### config.mk
export PLATFORM = ihp-sg13g2
export DESIGN_NAME = huffman_decoder_flat
export DESIGN_NICKNAME = d
export VERILOG_FILES = /design/src/rtl/huffman_pkg.sv /design/src/rtl/huffman_decoder_if.sv /design/src/rtl/huff_canon_tables.sv /design/src/rtl/huffman_decoder.sv /design/src/flat_wrapper.sv
export SDC_FILE = /design/constraint.sdc
export NUM_CORES = 2
export LEC_CHECK = 0
export ABC_AREA = 0
export BUFFER_PORTS_ARGS = -buffer_cell sg13g2_buf_4
export CAP_MARGIN = 30
export CELL_PAD_IN_SITES_DETAIL_PLACEMENT = 1
export CELL_PAD_IN_SITES_GLOBAL_PLACEMENT = 2
export CORE_AREA = 25 25 655 658
export CTS_BUF_LIST = sg13g2_buf_8
export DETAILED_ROUTE_END_ITERATION = 16
export DIE_AREA = 0 0 680 683
export PLACE_DENSITY = 0.94
export SYNTH_ARGS = -nofsm -noshare
export SYNTH_HDL_FRONTEND = slang
export SYNTH_SLANG_ARGS = --single-unit
### constraint.sdc
create_clock -name clk -period 3.5 [get_ports clk]
set_clock_uncertainty 0.1 [all_clocks]
set_input_delay 0.7 -clock clk [delete_from_list [all_inputs] [get_ports clk]]
set_output_delay 0.7 -clock clk [all_outputs]
set_load 0.01 [all_outputs]
### src/rtl/huffman_pkg.sv
// Shared constants and types for the bit-serial canonical Huffman decoder.
package huffman_pkg;

    localparam int MAX_LEN_DEFAULT = 16;
    localparam int SYM_W_DEFAULT   = 8;

    // Widths for the default configuration: codeword length field and code count field.
    localparam int LEN_W = $clog2(MAX_LEN_DEFAULT + 1);
    localparam int CNT_W = SYM_W_DEFAULT + 1;

    typedef enum logic [0:0] {
        DECODE = 1'b0,
        ERROR  = 1'b1
    } state_e;

endpackage

### src/rtl/huffman_decoder_if.sv
// Table-load, bit-stream and symbol-stream signals of the Huffman decoder.
interface huffman_decoder_if
    import huffman_pkg::*;
#(
    parameter int MAX_LEN = MAX_LEN_DEFAULT,
    parameter int SYM_W   = SYM_W_DEFAULT
) ();
    localparam int L_W = $clog2(MAX_LEN + 1);

    logic             clr;
    logic             cnt_we;
    logic [L_W-1:0]   cnt_addr;
    logic [SYM_W:0]   cnt_data;
    logic             sym_we;
    logic [SYM_W-1:0] sym_addr;
    logic [SYM_W-1:0] sym_data;
    logic             in_valid;
    logic             in_ready;
    logic             in_bit;
    logic             out_valid;
    logic             out_ready;
    logic [SYM_W-1:0] out_sym;
    logic [L_W-1:0]   out_len;
    logic             busy;
    logic             err;

    modport master (
        output clr, cnt_we, cnt_addr, cnt_data, sym_we, sym_addr, sym_data,
               in_valid, in_bit, out_ready,
        input  in_ready, out_valid, out_sym, out_len, busy, err
    );

    modport slave (
        input  clr, cnt_we, cnt_addr, cnt_data, sym_we, sym_addr, sym_data,
               in_valid, in_bit, out_ready,
        output in_ready, out_valid, out_sym, out_len, busy, err
    );

endinterface

### src/rtl/huff_canon_tables.sv
// Canonical codebook storage: per-length code counts and symbols in canonical order.
module huff_canon_tables
    import huffman_pkg::*;
#(
    parameter int MAX_LEN = MAX_LEN_DEFAULT,
    parameter int SYM_W   = SYM_W_DEFAULT
) (
    input  logic                           clk,
    input  logic                           rst_n,
    input  logic                           cnt_we_i,
    input  logic [$clog2(MAX_LEN+1)-1:0]   cnt_waddr_i,
    input  logic [SYM_W:0]                 cnt_wdata_i,
    input  logic                           sym_we_i,
    input  logic [SYM_W-1:0]               sym_waddr_i,
    input  logic [SYM_W-1:0]               sym_wdata_i,
    input  logic [$clog2(MAX_LEN+1)-1:0]   cnt_raddr_i,
    output logic [SYM_W:0]                 cnt_rdata_o,
    input  logic [SYM_W-1:0]               sym_raddr_i,
    output logic [SYM_W-1:0]               sym_rdata_o
);
    localparam int L_W   = $clog2(MAX_LEN + 1);
    localparam int C_W   = SYM_W + 1;
    localparam int SYM_N = 2 ** SYM_W;
    localparam logic [L_W-1:0] LEN_MAX = L_W'(MAX_LEN);

    logic [C_W-1:0]   cnt_q [1:MAX_LEN];
    logic [SYM_W-1:0] sym_q [0:SYM_N-1];
    logic             cnt_wr_s;

    // Length 0 and lengths beyond MAX_LEN have no table entry; writes there are dropped.
    assign cnt_wr_s = cnt_we_i && (cnt_waddr_i != {L_W{1'b0}}) && (cnt_waddr_i <= LEN_MAX);

    // Count table: cleared by reset only, so a soft clear keeps the loaded codebook.
    always_ff @(posedge clk or negedge rst_n) begin
        if (!rst_n) begin
            for (int i = 1; i <= MAX_LEN; i++) begin
                cnt_q[i] <= {C_W{1'b0}};
            end
        end else if (cnt_wr_s) begin
            cnt_q[cnt_waddr_i] <= cnt_wdata_i;
        end
    end

    // Symbol table: cleared by reset only.
    always_ff @(posedge clk or negedge rst_n) begin
        if (!rst_n) begin
            for (int i = 0; i < SYM_N; i++) begin
                sym_q[i] <= {SYM_W{1'b0}};
            end
        end else if (sym_we_i) begin
            sym_q[sym_waddr_i] <= sym_wdata_i;
        end
    end

    // Count read for the length being tested; out-of-range lengths read as zero codes.
    always_comb begin
        cnt_rdata_o = {C_W{1'b0}};
        if ((cnt_raddr_i != {L_W{1'b0}}) && (cnt_raddr_i <= LEN_MAX)) begin
            cnt_rdata_o = cnt_q[cnt_raddr_i];
        end else begin
            cnt_rdata_o = {C_W{1'b0}};
        end
    end

    assign sym_rdata_o = sym_q[sym_raddr_i];

endmodule

### src/rtl/huffman_decoder.sv
// Bit-serial canonical Huffman decoder: walks the canonical tables one code bit per cycle.
module huffman_decoder
    import huffman_pkg::*;
#(
    parameter int MAX_LEN = MAX_LEN_DEFAULT,
    parameter int SYM_W   = SYM_W_DEFAULT
) (
    input logic              clk,
    input logic              rst_n,
    huffman_decoder_if.slave bus
);
    localparam int L_W = $clog2(MAX_LEN + 1);
    localparam int C_W = SYM_W + 1;
    localparam int A_W = MAX_LEN + 1;
    localparam logic [L_W-1:0] LEN_MAX  = L_W'(MAX_LEN);
    localparam logic [A_W-1:0] IDX_LIM  = A_W'(2 ** SYM_W);

    state_e           state_q, state_d;
    logic [MAX_LEN-1:0] code_q, code_d;
    logic [A_W-1:0]   first_q, first_d;
    logic [A_W-1:0]   index_q, index_d;
    logic [L_W-1:0]   len_q, len_d;
    logic             out_valid_q, out_valid_d;
    logic [SYM_W-1:0] out_sym_q, out_sym_d;
    logic [L_W-1:0]   out_len_q, out_len_d;
    logic             err_q, err_d;

    logic [L_W-1:0]   len_nx_s;
    logic [A_W-1:0]   c_s, diff_s, idx_s, cnt_ext_s, sum_s;
    logic [C_W-1:0]   cnt_rd_s;
    logic [SYM_W-1:0] sym_rd_s;
    logic             hit_s, in_ready_s, accept_s;

    huff_canon_tables #(.MAX_LEN(MAX_LEN), .SYM_W(SYM_W)) u_tables (
        .clk         (clk),
        .rst_n       (rst_n),
        .cnt_we_i    (bus.cnt_we),
        .cnt_waddr_i (bus.cnt_addr),
        .cnt_wdata_i (bus.cnt_data),
        .sym_we_i    (bus.sym_we),
        .sym_waddr_i (bus.sym_addr),
        .sym_wdata_i (bus.sym_data),
        .cnt_raddr_i (len_nx_s),
        .cnt_rdata_o (cnt_rd_s),
        .sym_raddr_i (idx_s[SYM_W-1:0]),
        .sym_rdata_o (sym_rd_s)
    );

    // Canonical walk datapath for the candidate length len+1.
    always_comb begin
        len_nx_s  = len_q + L_W'(1);
        c_s       = {code_q, bus.in_bit};
        cnt_ext_s = A_W'(cnt_rd_s);
        diff_s    = c_s - first_q;
        idx_s     = index_q + diff_s;
        sum_s     = first_q + cnt_ext_s;
        hit_s     = (cnt_rd_s != {C_W{1'b0}}) && (diff_s < cnt_ext_s);
    end

    // A new bit is only taken when its possible symbol has somewhere to go; held low in reset.
    assign in_ready_s = rst_n && (state_q == DECODE) && (!out_valid_q || bus.out_ready);
    assign accept_s   = bus.in_valid && in_ready_s;

    // Next-state logic: soft clear first, then output handshake, then the per-bit walk.
    always_comb begin
        state_d     = state_q;
        code_d      = code_q;
        first_d     = first_q;
        index_d     = index_q;
        len_d       = len_q;
        out_valid_d = out_valid_q;
        out_sym_d   = out_sym_q;
        out_len_d   = out_len_q;
        err_d       = err_q;
        if (bus.clr) begin
            state_d     = DECODE;
            code_d      = {MAX_LEN{1'b0}};
            first_d     = {A_W{1'b0}};
            index_d     = {A_W{1'b0}};
            len_d       = {L_W{1'b0}};
            out_valid_d = 1'b0;
            err_d       = 1'b0;
        end else begin
            if (out_valid_q && bus.out_ready) begin
                out_valid_d = 1'b0;
            end else begin
                out_valid_d = out_valid_q;
            end
            case (state_q)
                DECODE: begin
                    if (accept_s) begin
                        if (hit_s || (len_nx_s == LEN_MAX)) begin
                            // Codeword finished (or abandoned): the walk restarts from length 1.
                            code_d  = {MAX_LEN{1'b0}};
                            first_d = {A_W{1'b0}};
                            index_d = {A_W{1'b0}};
                            len_d   = {L_W{1'b0}};
                        end else begin
                            code_d  = c_s[MAX_LEN-1:0];
                            first_d = sum_s + sum_s;
                            index_d = index_q + cnt_ext_s;
                            len_d   = len_nx_s;
                        end
                        if (hit_s && (idx_s < IDX_LIM)) begin
                            out_valid_d = 1'b1;
                            out_sym_d   = sym_rd_s;
                            out_len_d   = len_nx_s;
                        end else if (hit_s || (len_nx_s == LEN_MAX)) begin
                            state_d = ERROR;
                            err_d   = 1'b1;
                        end else begin
                            state_d = DECODE;
                        end
                    end else begin
                        state_d = DECODE;
                    end
                end
                ERROR: begin
                    state_d = ERROR;
                end
                default: begin
                    state_d = ERROR;
                    err_d   = 1'b1;
                end
            endcase
        end
    end

    // State and output registers; reset discards any partial codeword.
    always_ff @(posedge clk or negedge rst_n) begin
        if (!rst_n) begin
            state_q     <= DECODE;
            code_q      <= {MAX_LEN{1'b0}};
            first_q     <= {A_W{1'b0}};
            index_q     <= {A_W{1'b0}};
            len_q       <= {L_W{1'b0}};
            out_valid_q <= 1'b0;
            out_sym_q   <= {SYM_W{1'b0}};
            out_len_q   <= {L_W{1'b0}};
            err_q       <= 1'b0;
        end else begin
            state_q     <= state_d;
            code_q      <= code_d;
            first_q     <= first_d;
            index_q     <= index_d;
            len_q       <= len_d;
            out_valid_q <= out_valid_d;
            out_sym_q   <= out_sym_d;
            out_len_q   <= out_len_d;
            err_q       <= err_d;
        end
    end

    assign bus.in_ready  = in_ready_s;
    assign bus.out_valid = out_valid_q;
    assign bus.out_sym   = out_sym_q;
    assign bus.out_len   = out_len_q;
    assign bus.busy      = (len_q != {L_W{1'b0}});
    assign bus.err       = err_q;

endmodule

### src/flat_wrapper.sv
// flat-port wrapper written by rule: the top's interface ports become plain ports
module huffman_decoder_flat import huffman_pkg::*;
#(
    parameter int MAX_LEN = MAX_LEN_DEFAULT,
    parameter int SYM_W   = SYM_W_DEFAULT
)
  (clk, rst_n, bus_clr, bus_cnt_we, bus_cnt_addr, bus_cnt_data, bus_sym_we, bus_sym_addr, bus_sym_data, bus_in_valid, bus_in_bit, bus_out_ready, bus_in_ready, bus_out_valid, bus_out_sym, bus_out_len, bus_busy, bus_err);
  huffman_decoder_if #(.MAX_LEN(MAX_LEN), .SYM_W(SYM_W)) bus_i ();
  input logic clk;
  input logic rst_n;
  input wire logic [$bits(bus_i.clr)-1:0] bus_clr;
  input wire logic [$bits(bus_i.cnt_we)-1:0] bus_cnt_we;
  input wire logic [$bits(bus_i.cnt_addr)-1:0] bus_cnt_addr;
  input wire logic [$bits(bus_i.cnt_data)-1:0] bus_cnt_data;
  input wire logic [$bits(bus_i.sym_we)-1:0] bus_sym_we;
  input wire logic [$bits(bus_i.sym_addr)-1:0] bus_sym_addr;
  input wire logic [$bits(bus_i.sym_data)-1:0] bus_sym_data;
  input wire logic [$bits(bus_i.in_valid)-1:0] bus_in_valid;
  input wire logic [$bits(bus_i.in_bit)-1:0] bus_in_bit;
  input wire logic [$bits(bus_i.out_ready)-1:0] bus_out_ready;
  output wire logic [$bits(bus_i.in_ready)-1:0] bus_in_ready;
  output wire logic [$bits(bus_i.out_valid)-1:0] bus_out_valid;
  output wire logic [$bits(bus_i.out_sym)-1:0] bus_out_sym;
  output wire logic [$bits(bus_i.out_len)-1:0] bus_out_len;
  output wire logic [$bits(bus_i.busy)-1:0] bus_busy;
  output wire logic [$bits(bus_i.err)-1:0] bus_err;
  assign bus_i.clr = bus_clr;
  assign bus_i.cnt_we = bus_cnt_we;
  assign bus_i.cnt_addr = bus_cnt_addr;
  assign bus_i.cnt_data = bus_cnt_data;
  assign bus_i.sym_we = bus_sym_we;
  assign bus_i.sym_addr = bus_sym_addr;
  assign bus_i.sym_data = bus_sym_data;
  assign bus_i.in_valid = bus_in_valid;
  assign bus_i.in_bit = bus_in_bit;
  assign bus_i.out_ready = bus_out_ready;
  assign bus_in_ready = bus_i.in_ready;
  assign bus_out_valid = bus_i.out_valid;
  assign bus_out_sym = bus_i.out_sym;
  assign bus_out_len = bus_i.out_len;
  assign bus_busy = bus_i.busy;
  assign bus_err = bus_i.err;
  huffman_decoder #(.MAX_LEN(MAX_LEN), .SYM_W(SYM_W)) u_core (.clk(clk), .rst_n(rst_n), .bus(bus_i));
endmodule
### ihp-sg13g2_excerpts/config.mk
# From ihp-sg13g2/config.mk (excerpt)
# A value set with ?= is a default, which the design's own settings replace.
export DONT_USE_CELLS += \
sg13g2_lgcp_1 \
sg13g2_sighold \
sg13g2_slgcp_1 \
sg13g2_dfrbp_2
export IO_PLACER_V ?= Metal2
export IO_PLACER_H ?= Metal3
export CORE_MARGIN ?= 17.5
export PLACE_DENSITY ?= 0.65
export MIN_ROUTING_LAYER    ?= Metal2
export MAX_ROUTING_LAYER    ?= Metal5
### ihp-sg13g2_excerpts/tech.lef
# From ihp-sg13g2/lef/sg13g2_tech.lef (excerpt)
LAYER Metal1
  TYPE ROUTING ;
  DIRECTION HORIZONTAL ;
  PITCH 0.42 ;
  WIDTH 0.16 ;
END Metal1
LAYER Metal2
  TYPE ROUTING ;
  DIRECTION VERTICAL ;
  PITCH 0.48 ;
  WIDTH 0.20 ;
END Metal2
LAYER Metal3
  TYPE ROUTING ;
  DIRECTION HORIZONTAL ;
  PITCH 0.42 ;
  WIDTH 0.20 ;
END Metal3
LAYER Metal4
  TYPE ROUTING ;
  DIRECTION VERTICAL ;
  PITCH 0.48 ;
  WIDTH 0.20 ;
END Metal4
LAYER Metal5
  TYPE ROUTING ;
  DIRECTION HORIZONTAL ;
  PITCH 0.42 ;
  WIDTH 0.20 ;
END Metal5
# From ihp-sg13g2/lef/sg13g2_stdcell.lef (excerpt)
SITE CoreSite
  CLASS CORE ;
  SIZE 0.48 BY 3.78 ;
END CoreSite
### ihp-sg13g2_excerpts/setRC.tcl
# From ihp-sg13g2/setRC.tcl (excerpt)
# Resistance in kohm and capacitance in pF, per um of wire. Final timing uses extracted values instead.
set_layer_rc -layer Metal2 -resistance 2.53519E-03 -capacitance 1.69121E-04
set_layer_rc -layer Metal3 -resistance 1.54329E-03 -capacitance 1.82832E-04
set_layer_rc -layer Metal4 -resistance 6.31424E-04 -capacitance 1.66454E-04
set_layer_rc -layer Metal5 -resistance 6.84051E-04 -capacitance 8.57431E-05
set_wire_rc -signal -resistance 2.07259E-03 -capacitance 1.73072E-04
set_wire_rc -clock -resistance 2.48603E-03 -capacitance 1.44812E-04
### ihp-sg13g2_excerpts/cells.lib
/* An excerpt, not the whole library; the values are those that the flow read. It holds, for a
   selection of cell families, the type with the most total area after synthesis. Some cells of the
   worst setup path after layout are included. Delay tables are given for some arcs of that path,
   cut to the rows and columns near its slews and loads. Of an arc's conditions, only those that set
   its delay on the path are kept. The other tables are samples, cut to their first index points.
   Everything else is left out. */
/* ihp-sg13g2/lib/sg13g2_stdcell_typ_1p20V_25C.lib */
library (sg13g2_stdcell_typ_1p20V_25C) {
  delay_model : table_lookup;
  capacitive_load_unit (1,pf);
  leakage_power_unit : "1pW";
  time_unit : "1ns";
  voltage_unit : "1V";
  nom_temperature : 25;
  nom_voltage : 1.2;
  operating_conditions (sg13g2_stdcell_typ_1p20V_25C) {
    process : 1;
    temperature : 25;
    voltage : 1.2;
  }
  power_lut_template (POWER_7x7ds1) {
    variable_1 : input_transition_time;
    variable_2 : total_output_net_capacitance;
  }
  lu_table_template (TIMING_DELAY_7x7ds1) {
    variable_1 : input_net_transition;
    variable_2 : total_output_net_capacitance;
  }
  power_lut_template (passive_POWER_7x1ds1) {
    variable_1 : input_transition_time;
  }
  cell (sg13g2_a221oi_1) {
    area : 14.5152;
    pin (Y) {
      direction : "output";
      function : "!((A1*A2)+(B1*B2)+C1)";
      timing () {
        related_pin : "B2";
        timing_sense : negative_unate;
        timing_type : combinational;
        when : "(A1 * !A2 * B1 * !C1)";
        cell_rise (TIMING_DELAY_7x7ds1) {
          index_1 ("0.0186, 0.0966");
          index_2 ("0.001, 0.0234, 0.039");
          values ( \
            "0.107336, 0.3069, 0.444153", \
            "0.136267, 0.33759, 0.475176" \
          );
        }
      }
    }
    pin (A1) {
      direction : "input";
      capacitance : 0.00296655;
      rise_capacitance : 0.00294125;
      fall_capacitance : 0.00299185;
    }
    pin (A2) {
      direction : "input";
      capacitance : 0.00300247;
      rise_capacitance : 0.00305076;
      fall_capacitance : 0.00295419;
    }
    pin (B1) {
      direction : "input";
      capacitance : 0.00292453;
      rise_capacitance : 0.00291621;
      fall_capacitance : 0.00293285;
    }
    pin (B2) {
      direction : "input";
      capacitance : 0.00302059;
      rise_capacitance : 0.00308525;
      fall_capacitance : 0.00295594;
    }
    pin (C1) {
      direction : "input";
      capacitance : 0.0028559;
      rise_capacitance : 0.00293337;
      fall_capacitance : 0.00277843;
    }
  }
  cell (sg13g2_and2_2) {
    area : 10.8864;
    pin (X) {
      direction : "output";
      function : "(A*B)";
      timing () {
        related_pin : "A";
        timing_sense : positive_unate;
        timing_type : combinational;
        cell_fall (TIMING_DELAY_7x7ds1) {
          index_1 ("0.0186, 0.0966, 0.174, 0.3294");
          index_2 ("0.001, 0.0468, 0.078");
          values ( \
            "0.0697202, 0.133796, 0.169138", \
            "0.107872, 0.173003, 0.208541", \
            "0.134047, 0.201221, 0.236696", \
            "0.172151, 0.244054, 0.279942" \
          );
        }
      }
    }
    pin (A) {
      direction : "input";
      capacitance : 0.00253864;
      rise_capacitance : 0.00254264;
      fall_capacitance : 0.00253463;
    }
    pin (B) {
      direction : "input";
      capacitance : 0.00255322;
      rise_capacitance : 0.00261141;
      fall_capacitance : 0.00249503;
    }
  }
  cell (sg13g2_buf_1) {
    area : 7.2576;
    cell_leakage_power : 110.317;
    pin (X) {
      direction : "output";
      function : "A";
    }
    pin (A) {
      direction : "input";
      capacitance : 0.00226339;
      rise_capacitance : 0.00229273;
      fall_capacitance : 0.00223405;
    }
  }
  cell (sg13g2_buf_2) {
    area : 9.072;
    pin (X) {
      direction : "output";
      function : "A";
      timing () {
        related_pin : "A";
        timing_sense : positive_unate;
        timing_type : combinational;
        cell_rise (TIMING_DELAY_7x7ds1) {
          index_1 ("0.0966, 0.174");
          index_2 ("0.001, 0.0468, 0.078");
          values ( \
            "0.0935084, 0.164723, 0.20844", \
            "0.117733, 0.190429, 0.234213" \
          );
        }
      }
    }
    pin (A) {
      direction : "input";
      capacitance : 0.00261926;
      rise_capacitance : 0.002663;
      fall_capacitance : 0.00257552;
    }
  }
  cell (sg13g2_dfrbpq_1) {
    area : 48.9888;
    cell_leakage_power : 510.516;
    pin (Q) {
      direction : "output";
      function : "IQ";
      timing () {
        related_pin : "CLK";
        timing_sense : non_unate;
        timing_type : rising_edge;
        cell_rise (TIMING_DELAY_7x7ds1) {
          index_1 ("0.0186, 0.0966");
          index_2 ("0.0234, 0.039");
          values ( \
            "0.221556, 0.264872", \
            "0.259702, 0.303134" \
          );
        }
      }
    }
    pin (CLK) {
      direction : "input";
      capacitance : 0.00276968;
      rise_capacitance : 0.00296935;
      fall_capacitance : 0.00253673;
      internal_power () {
        rise_power (passive_POWER_7x1ds1) {
          index_1 ("0.0186, 0.0966");
          values ( \
            "0.0110468, 0.0106605" \
          );
        }
      }
    }
    pin (D) {
      direction : "input";
      capacitance : 0.00141962;
      rise_capacitance : 0.00140953;
      fall_capacitance : 0.00142972;
    }
    pin (RESET_B) {
      direction : "input";
      capacitance : 0.00508666;
      rise_capacitance : 0.00509659;
      fall_capacitance : 0.00507838;
    }
    ff (IQ,IQN) {
      clear : "RESET_B'";
      clocked_on : "CLK";
      next_state : "D";
    }
  }
  cell (sg13g2_mux2_1) {
    area : 18.144;
    cell_leakage_power : 246.339;
    pin (X) {
      direction : "output";
      function : "(!S*A0)+(S*A1)";
      timing () {
        related_pin : "S";
        timing_sense : negative_unate;
        timing_type : combinational;
        when : "(A0 * !A1)";
        cell_fall (TIMING_DELAY_7x7ds1) {
          index_1 ("0.0186, 0.0966, 0.174");
          index_2 ("0.001, 0.0234");
          values ( \
            "0.138607, 0.204684", \
            "0.171992, 0.237997", \
            "0.193266, 0.259153" \
          );
        }
      }
      internal_power () {
        related_pin : "S";
        rise_power (POWER_7x7ds1) {
          index_1 ("0.0186, 0.0966");
          index_2 ("0.001, 0.0234, 0.039");
          values ( \
            "0.00907677, 0.00945737, 0.00948487", \
            "0.00898543, 0.00934673, 0.00940513" \
          );
        }
      }
    }
    pin (A0) {
      direction : "input";
      capacitance : 0.00278055;
      rise_capacitance : 0.00282301;
      fall_capacitance : 0.00273808;
    }
    pin (A1) {
      direction : "input";
      capacitance : 0.00288461;
      rise_capacitance : 0.0029269;
      fall_capacitance : 0.00284232;
    }
    pin (S) {
      direction : "input";
      capacitance : 0.00505031;
      rise_capacitance : 0.00509659;
      fall_capacitance : 0.00500403;
    }
  }
  cell (sg13g2_nand2b_2) {
    area : 14.5152;
    pin (Y) {
      direction : "output";
      function : "!(!A_N*B)";
      timing () {
        related_pin : "A_N";
        timing_sense : positive_unate;
        timing_type : combinational;
        cell_rise (TIMING_DELAY_7x7ds1) {
          index_1 ("0.0966, 0.174");
          index_2 ("0.001, 0.0468");
          values ( \
            "0.107314, 0.176272", \
            "0.133942, 0.204032" \
          );
        }
      }
    }
    pin (A_N) {
      direction : "input";
      capacitance : 0.00219968;
      rise_capacitance : 0.00223209;
      fall_capacitance : 0.00216728;
    }
    pin (B) {
      direction : "input";
      capacitance : 0.00561566;
      rise_capacitance : 0.00570838;
      fall_capacitance : 0.00552294;
    }
  }
  cell (sg13g2_nor2_1) {
    area : 7.2576;
    pin (Y) {
      direction : "output";
      function : "!(A+B)";
      timing () {
        related_pin : "B";
        timing_sense : negative_unate;
        timing_type : combinational;
        cell_rise (TIMING_DELAY_7x7ds1) {
          index_1 ("0.0186, 0.0966");
          index_2 ("0.001, 0.0234, 0.039");
          values ( \
            "0.0354437, 0.167884, 0.257977", \
            "0.0583183, 0.203188, 0.293381" \
          );
        }
      }
    }
    pin (A) {
      direction : "input";
      capacitance : 0.00304068;
      rise_capacitance : 0.00301218;
      fall_capacitance : 0.00306918;
    }
    pin (B) {
      direction : "input";
      capacitance : 0.00291906;
      rise_capacitance : 0.00299277;
      fall_capacitance : 0.00284534;
    }
  }
}
Yosys cells after proc, flatten, opt, wreduce, memory -nomap -nowiden
Cells that the tools add are included.
{"block": "op_classes", "addsub": 6, "magnitude_cmp": 10, "eq_ne": 3, "muxes": 44, "bitwise": 6, "reduce_logical": 23}
{"cell": "$bwmux W2048", "n": 1}
{"cell": "$bwmux W144", "n": 1}
{"cell": "$mux W17", "n": 8}
{"cell": "$bmux W8 S8", "n": 1}
{"cell": "$demux W8 S8", "n": 1}
{"cell": "$mux W16", "n": 4}
{"cell": "$bmux W9 S5", "n": 1}
{"cell": "$demux W9 S5", "n": 1}
{"cell": "$mux W9", "n": 4}
{"cell": "$add A17 B17 Y17", "n": 2}
{"cell": "$add A17 B9 Y17", "n": 2}
{"cell": "$mux W8", "n": 3}
{"cell": "$mux W5", "n": 4}
{"cell": "$ge A9 B9 Y1 const B", "n": 2}
{"cell": "$not A8 Y9", "n": 2}
{"cell": "$lt A17 B9 Y1", "n": 1}
{"cell": "$lt A17 B9 Y1 const B", "n": 1}
{"cell": "$sub A17 B17 Y17", "n": 1}
{"cell": "$reduce_bool A5 Y1", "n": 3}
{"cell": "$mux W1", "n": 14}
{"cell": "$ge A6 B6 Y1 const B", "n": 2}
{"cell": "$not A5 Y6", "n": 2}
{"cell": "$logic_and A1 B1 Y1", "n": 11}
{"cell": "$le A5 B5 Y1 const B", "n": 2}
{"cell": "other kinds (13)", "n": 18}
{"block": "word_totals", "reg_bits": 2263, "out_inout_bits": 17, "wordCells": 373}

Longest topological paths before layout
{"block": "logic_depth", "word_depth": 14, "depth_mapped": 24}

Hierarchy
From an unflattened synthesis, not the netlist that was laid out.
{"block": "hier_totals", "hier_cells": 7663, "hier_area_um2": 201401.7}
{"module": "huff_canon_tables", "n_inst": 1, "cells_each": 6749, "area_per_inst_um2": 189445.4, "seq_area_each_um2": 107383.4}
{"module": "huffman_decoder", "n_inst": 1, "cells_each": 914, "area_per_inst_um2": 11956.3, "seq_area_each_um2": 3429.2}

Least setup slack after synthesis
OpenSTA, ideal clock, no wires.
{"block": "synth_path", "kind": "input -> register", "from": "input port bus_in_bit", "to": "register u_core.out_len_q[3], in the netlist u_core.bus.out_len[3]", "arrival_ps": 2761, "path_slack_ps": 516, "cell_stages": 19, "n_path_buf": 6, "cell_sequence": "buf_4 -> a21oi_1 -> o21ai_1 -> buf_1 -> a21oi_2 -> or3_1 -> and4_1 -> nor4_2 -> a21oi_2 -> a221oi_1 -> buf_4 -> a21o_2 -> buf_8 -> or3_2 -> nand4_1 -> nor4_2 -> buf_8 -> buf_16 -> mux2_1"}
{"block": "synth_via", "elab_chain_len": 5, "elab_cells_between_ends": 7}
{"item": "from (decl)", "line_no": "flat_wrapper.sv:19", "rtl": "input wire logic [$bits(bus_i.in_bit)-1:0] bus_in_bit;"}
{"item": "$sub A17 B17 Y17 *", "line_no": "huffman_decoder.sv:54", "rtl": "diff_s = c_s - first_q;"}
{"item": "$add A17 B17 Y17 / $lt A17 B9 Y1 (equally long branches)", "line_no": "huffman_decoder.sv:55, huffman_decoder.sv:57"}
{"item": "$lt A17 B9 Y1 / $logic_and A1 B1 Y1 (equally long branches)", "line_no": "huffman_decoder.sv:104, huffman_decoder.sv:57"}
{"item": "$logic_and A1 B1 Y1 *", "line_no": "huffman_decoder.sv:104", "rtl": "if (hit_s && (idx_s < IDX_LIM)) begin"}
{"item": "$reduce_and A4 Y1 (no source line) *"}
{"item": "to (signal assigned)", "line_no": "huffman_decoder.sv:139", "rtl": "out_len_q <= {L_W{1'b0}};"}
{"item": "to (signal assigned)", "line_no": "huffman_decoder.sv:149", "rtl": "out_len_q <= out_len_d;"}
{"item": "to (decl)", "line_no": "huffman_decoder.sv:25", "rtl": "logic [L_W-1:0] out_len_q, out_len_d;"}
Mark *: on every way between the ends. The rest lies on a longest branch, timed or not.
A chain may end at the register's enable or synchronous reset.

Worst setup path in the final report
{"block": "layout_path", "from": "register u_core.code_q[0]", "to": "register u_core.out_len_q[2], in the netlist u_core.bus.out_len[2]"}
{"block": "layout_via", "elab_chain_len": 5, "elab_cells_between_ends": 7}
{"item": "from (decl)", "line_no": "huffman_decoder.sv:19", "rtl": "logic [MAX_LEN-1:0] code_q, code_d;"}
{"item": "from (signal assigned)", "line_no": "huffman_decoder.sv:133", "rtl": "code_q <= {MAX_LEN{1'b0}};"}
{"item": "from (signal assigned)", "line_no": "huffman_decoder.sv:143", "rtl": "code_q <= code_d;"}
{"item": "$sub A17 B17 Y17 *", "line_no": "huffman_decoder.sv:54"}
{"item": "$add A17 B17 Y17 / $lt A17 B9 Y1 (equally long branches)", "line_no": "huffman_decoder.sv:55, huffman_decoder.sv:57"}
{"item": "$lt A17 B9 Y1 / $logic_and A1 B1 Y1 (equally long branches)", "line_no": "huffman_decoder.sv:104, huffman_decoder.sv:57"}
{"item": "$logic_and A1 B1 Y1 *", "line_no": "huffman_decoder.sv:104"}
{"item": "$reduce_and A4 Y1 (no source line) *"}
Marked as above.

Use of the excerpt's cells after synthesis
{"lib_cell": "dfrbpq_1", "n": 2262, "total_area_um2": 110812.7}
{"lib_cell": "mux2_1", "n": 2239, "total_area_um2": 40624.4}
{"lib_cell": "buf_1", "n": 819, "total_area_um2": 5944.0}
{"lib_cell": "nor2_1", "n": 306, "total_area_um2": 2220.8}
{"lib_cell": "buf_2", "n": 55, "total_area_um2": 499.0}
{"lib_cell": "a221oi_1", "n": 32, "total_area_um2": 464.5}
{"lib_cell": "nand2b_2", "n": 4, "total_area_um2": 58.1}
{"lib_cell": "and2_2", "n": 1, "total_area_um2": 10.9}
{"lib_cell": "types not in the excerpt (37)", "n": 1625, "total_area_um2": 36574.8}
{"lib_cell": "all cells", "n": 7343, "total_area_um2": 197209.1}

Cell delays on the worst setup path of the routed design
Extracted parasitics: loads include the wires, and delays are computed at the effective capacitance, not at the whole load.
{"block": "layout_path_start", "kind": "register -> register", "launch_clock_arrival_ns": 0.5277}
{"lib_cell": "dfrbpq_1", "pins": "CLK -> Q", "edges": "rise -> rise", "wire_delay_in_ns": 0.0000, "in_slew_ns": 0.0351, "fanout": 6, "load_cap_pF": 0.0363, "arc_delay_ns": 0.2651}
{"lib_cell": "nand2b_2", "pins": "A_N -> Y", "edges": "rise -> rise", "wire_delay_in_ns": 0.0003, "in_slew_ns": 0.1522, "fanout": 4, "load_cap_pF": 0.0207, "arc_delay_ns": 0.1563}
{"lib_cell": "a21o_2", "pins": "A1 -> X", "edges": "rise -> rise", "wire_delay_in_ns": 0.0004, "in_slew_ns": 0.0703, "fanout": 4, "load_cap_pF": 0.0223, "arc_delay_ns": 0.1473}
{"lib_cell": "a221oi_1", "pins": "B2 -> Y", "edges": "rise -> fall", "wire_delay_in_ns": 0.0004, "in_slew_ns": 0.0610, "fanout": 1, "load_cap_pF": 0.0032, "arc_delay_ns": 0.0758}
{"lib_cell": "buf_1", "pins": "A -> X", "edges": "fall -> fall", "wire_delay_in_ns": 0.0000, "in_slew_ns": 0.0756, "fanout": 7, "load_cap_pF": 0.0482, "arc_delay_ns": 0.1869}
{"lib_cell": "or3_2", "pins": "B -> X", "edges": "fall -> fall", "wire_delay_in_ns": 0.0018, "in_slew_ns": 0.1539, "fanout": 7, "load_cap_pF": 0.0308, "arc_delay_ns": 0.2678}
{"lib_cell": "a221oi_1", "pins": "B2 -> Y", "edges": "fall -> rise", "wire_delay_in_ns": 0.0002, "in_slew_ns": 0.0859, "fanout": 4, "load_cap_pF": 0.0241, "arc_delay_ns": 0.3389}
{"lib_cell": "a22oi_1", "pins": "A2 -> Y", "edges": "rise -> fall", "wire_delay_in_ns": 0.0005, "in_slew_ns": 0.3535, "fanout": 2, "load_cap_pF": 0.0115, "arc_delay_ns": 0.1982}
{"lib_cell": "and2_2", "pins": "A -> X", "edges": "fall -> fall", "wire_delay_in_ns": 0.0001, "in_slew_ns": 0.1281, "fanout": 2, "load_cap_pF": 0.0085, "arc_delay_ns": 0.1293}
{"lib_cell": "a221oi_1", "pins": "B1 -> Y", "edges": "fall -> rise", "wire_delay_in_ns": 0.0001, "in_slew_ns": 0.0314, "fanout": 1, "load_cap_pF": 0.0051, "arc_delay_ns": 0.1364}
{"lib_cell": "buf_2", "pins": "A -> X", "edges": "rise -> rise", "wire_delay_in_ns": 0.0000, "in_slew_ns": 0.1341, "fanout": 4, "load_cap_pF": 0.0220, "arc_delay_ns": 0.1381}
{"lib_cell": "mux2_1", "pins": "S -> X", "edges": "rise -> fall", "wire_delay_in_ns": 0.0002, "in_slew_ns": 0.0576, "fanout": 2, "load_cap_pF": 0.0093, "arc_delay_ns": 0.1798}
{"lib_cell": "nor2_1", "pins": "B -> Y", "edges": "fall -> rise", "wire_delay_in_ns": 0.0001, "in_slew_ns": 0.0522, "fanout": 1, "load_cap_pF": 0.0068, "arc_delay_ns": 0.0811}
{"lib_cell": "nand4_1", "pins": "D -> Y", "edges": "rise -> fall", "wire_delay_in_ns": 0.0001, "in_slew_ns": 0.0769, "fanout": 1, "load_cap_pF": 0.0069, "arc_delay_ns": 0.1497}
{"lib_cell": "nor4_2", "pins": "C -> Y", "edges": "fall -> rise", "wire_delay_in_ns": 0.0001, "in_slew_ns": 0.1160, "fanout": 2, "load_cap_pF": 0.0109, "arc_delay_ns": 0.1797}
{"lib_cell": "buf_1", "pins": "A -> X", "edges": "rise -> rise", "wire_delay_in_ns": 0.0001, "in_slew_ns": 0.1548, "fanout": 1, "load_cap_pF": 0.0076, "arc_delay_ns": 0.1182}
{"lib_cell": "buf_1", "pins": "A -> X", "edges": "rise -> rise", "wire_delay_in_ns": 0.0001, "in_slew_ns": 0.0438, "fanout": 6, "load_cap_pF": 0.0380, "arc_delay_ns": 0.1667}
{"lib_cell": "mux2_1", "pins": "S -> X", "edges": "rise -> fall", "wire_delay_in_ns": 0.0006, "in_slew_ns": 0.1601, "fanout": 1, "load_cap_pF": 0.0033, "arc_delay_ns": 0.1963}
{"block": "layout_path_end", "arrival_ns": 3.6446, "required_time_ns": 3.8067, "path_slack_ns": 0.1621}

==> impl_metrics.yaml <==
logic_synthesis:
  syn_area_per_cell_um2: 26.9
  ys_ff_latch: 2262
  synth_comb_area_leader: "multiplexers"
  syn-cell-area_mm2: 0.197
  synth_simple_gate_area_share: 0.0342
  ys.flop_type: "dfrbpq_1"
  ys_seq_area_frac: 0.562
  yosys.area_share.xor_xnor: 0.00559
  synthCells: 7343
  synth_mux_area_frac: 0.342
  yosys_warnings: 1
  synth_compound_area_frac: 0.0132
  synth_cell_types: 45
  synth_nets: 7381
routing:
  vias: 65500
  drt_pass1_iterations: 5
  metal2Wirelength_mm: 216
  wl_metal4_mm: 12.5
  routed-wl-metal3_mm: 182
  first_iter_violations: 3932
  via_per_inst: 7.99
  wire_per_inst_um: 50.2
  drtAntennaViolNets: 0
  wl_mm: 411
  drc: 0
floorplanning:
  io_pins: 55
  dieArea_mm2: 0.464
  die_x_um: 680
  core-area_mm2: 0.397
  rows: 167
  die_height_um: 683
  tap_cells: 0
  start_util: 0.496
placement:
  portBuffers: 54
  dp_hpwl_mm: 304
  dp_slack_ns: -0.280
  gp_congestion: 0.482
  place_inst: 7779
finish:
  nFillCells: 21800
  multiInputGateArea_mm2: 0.0778
  mostFrequentLayoutCells: "dfrbpq_1, mux2_1, buf_1, mux4_1, buf_8"
  finalCoreUtilization: 0.530
  drive_gt1_frac: 0.0897
  area.growth.synth_to_final_pct: 6.69
  seq_area_mm2: 0.111
  antenna_cells: 0
  stdcell_count: 8203
  layout_commonest_cell: "dfrbpq_1"
  final_nets: 8203
global_routing:
  grt_pass1_wl_mm: 604
  grt_pass1_vias: 71000
  track_usage: 0.110
  grt-ovfl-total: 0
  antenna_found_initial: 2
  grt_start_max_net_pins: 17
clock_tree:
  hold_buffers: 0
  htree_levels: 6
  cts_tree: "done"
  clkSinkCount: 2262
  numCtsBuffers: 365
  cts_root_buffer: "buf_8"
  clk_pin_slew_ns: 0.04
  clk_path_buf_depth: 4
  insertion_delay_ns: 0.54
power:
  seqPwrFrac: 0.597
  power.leakage_nw: 12400
  switching_share: 0.182
  power_density_mw_per_mm2: 298
  combPwrFrac: 0.160
  total_power_mw: 62.7
  vdd_drop_max_mv: 4.25
  p_sw_mw: 11.4
  clockPowerShare: 0.243
  p_int_mw: 51.3
critical_path:
  worst_setup_path_end_kind: "register"
  crit-reg2reg-launch: "u_core.code_q[0]$_DFFE_PN0P_"
  cp.arrival_ns: 3.64
  start_kind: "register"
  path_max_fanout: 7
  worstRegToRegCells: 17
  slowest_delay_ns: 0.34
  r2r_slack_ns: 0.16
  slowest_stage: "a221oi_1"
  path_cells: "nand2b_2 -> a21o_2 -> a221oi_1 -> buf_1 -> or3_2 -> a221oi_1 -> a22oi_1 -> and2_2 -> a221oi_1 -> buf_2 -> mux2_1 -> nor2_1 -> nand4_1 -> nor4_2 -> buf_1 -> buf_1 -> mux2_1"
  r2r_end: "u_core.bus.out_len[2]$_DFFE_PN0P_"
  critPathRequiredTime_ns: 3.81
  critical_path_class: "register to register"
sta:
  slew_violations: 0
  fin_crit_ns: 3.34
  drv_fanout: 1
  fin_tns_setup_ns: 0
  hold_violations: 0
  max_clock_freq_ghz: 0.300
  worst_pin_slew_ns: 0.797
  setup_violations: 0
  period_share: 0.954
  fin_ws_ns: 0.162
  maxSlewHeadroom: 0.682
hold_path:
  min_from: "u_core.state_q$_DFF_PN0_"
  holdPathEnd: "u_core.state_q$_DFF_PN0_"
  hold_depth: 2
  hold_path.class: "register to register"
flow_run:
  max_cap_viol_count: 0
status:
  violations: "max-fanout violations"
  status: "finished with violations"
power by group through the flow:
| stage | Sequential [mW] | Combinational, mW | Clock [mW] |
|---|---|---|---|
| floorplan | 37.5 | 7.58 | 0 |
| global placement | 37.7 | 9.76 | 0 |
| detailed placement | 37.8 | 9.90 | 0 |
| CTS | 37.4 | 9.95 | 15.1 |
| global route | 37.5 | 10.4 | 16.1 |
| finish | 37.4 | 10.0 | 15.2 |
how the worst max path moves through the flow:
| stage | start | end | slack (ns) |
|---|---|---|---|
| after detailed placement | bus_in_bit | u_core.bus.out_len[2]$_DFFE_PN0P_ | -0.28 |
| after CTS | u_core.code_q[4]$_DFFE_PN0P_ | u_core.bus.out_sym[3]$_DFFE_PN0P_ | 0.005 |
| after floorplan | bus_in_bit | u_core.bus.out_len[3]$_DFFE_PN0P_ | 0.52 |
| after global routing | u_core.code_q[1]$_DFFE_PN0P_ | u_core.bus.out_len[2]$_DFFE_PN0P_ | -0.01 |
| final | u_core.code_q[0]$_DFFE_PN0P_ | u_core.bus.out_len[2]$_DFFE_PN0P_ | 0.16 |
| after global placement | bus_in_bit | u_core.bus.out_len[0]$_DFFE_PN0P_ | -0.22 |
sequential cells by signal, indices dropped and copies added, names as in the netlist, 5 cells and up:
name and count:
u_core.bus.out_len 5, u_core.bus.out_sym 8, u_core.code_q 16, u_core.first_q 16, u_core.index_q 17, u_core.len_q 5, u_core.u_tables.cnt_q 144, u_core.u_tables.sym_q 2048
Yosys cell counts (44+ instances only):
cell      number  share of area
a22oi_1       45         0.0025
buf_1        819          0.030
buf_2         55         0.0025
buf_4         44         0.0032
dfrbpq_1    2262           0.56
inv_1         80         0.0022
mux2_1      2239           0.21
mux4_1       701           0.14
nand2_1      155         0.0057
nand3_1       50         0.0023
nor2_1       306          0.011
o21ai_1       95         0.0044
xnor2_1       60         0.0044
repair_timing:
item | CTS | global route
setup buffers | 5 | 14
resized for setup | 0 | 2
pin swaps | 3 | 6
setup endpoints to repair | 14 | 29
kinds of logic after synthesis:
kind of cell / after synthesis
xor+xnor: 76
compound gates: 244
mux: 2941
flops: 2262
buf+inv: 1040
simple gates: 780
layer usage:
layer   GRT usage  up-vias  share of wire
Metal1          -    31000              -
Metal2      0.268    33300           0.53
Metal3      0.176     1183           0.44
Metal4    0.00551       29          0.030
Metal5    0.00110        -         0.0028
area by class of cell:
type | count | area share
Clock buffer | 401 | 0.0450
Sequential cell | 2262 | 0.527
Inverter | 84 | 0.00221
Multi-Input combinational cell | 4041 | 0.370
Timing Repair Buffer | 1411 | 0.0562
Clock inverter | 4 | 0.000172
critical path, delay by kind of cell (launching register included):
kind | cells | cell delay, ns
buffers and inverters | 4 | 0.62
AND/OR/NAND/NOR | 6 | 0.97
multiplexers | 2 | 0.38
flip-flops | 1 | 0.27
AO/OA/AOI/OAI | 5 | 0.91
stage by stage:
| step | hold slack (ns) | instance area (um2) |
|---|---|---|
| after floorplan | 0.163 | 197000 |
| after global placement | 0.181 | 201000 |
| after detailed placement | 0.188 | 201000 |
| after CTS | 0.157 | 210000 |
| after global routing | 0.135 | 210000 |
| final | 0.195 | 210000 |
Note: power is estimated with default switching activity, not from simulation.
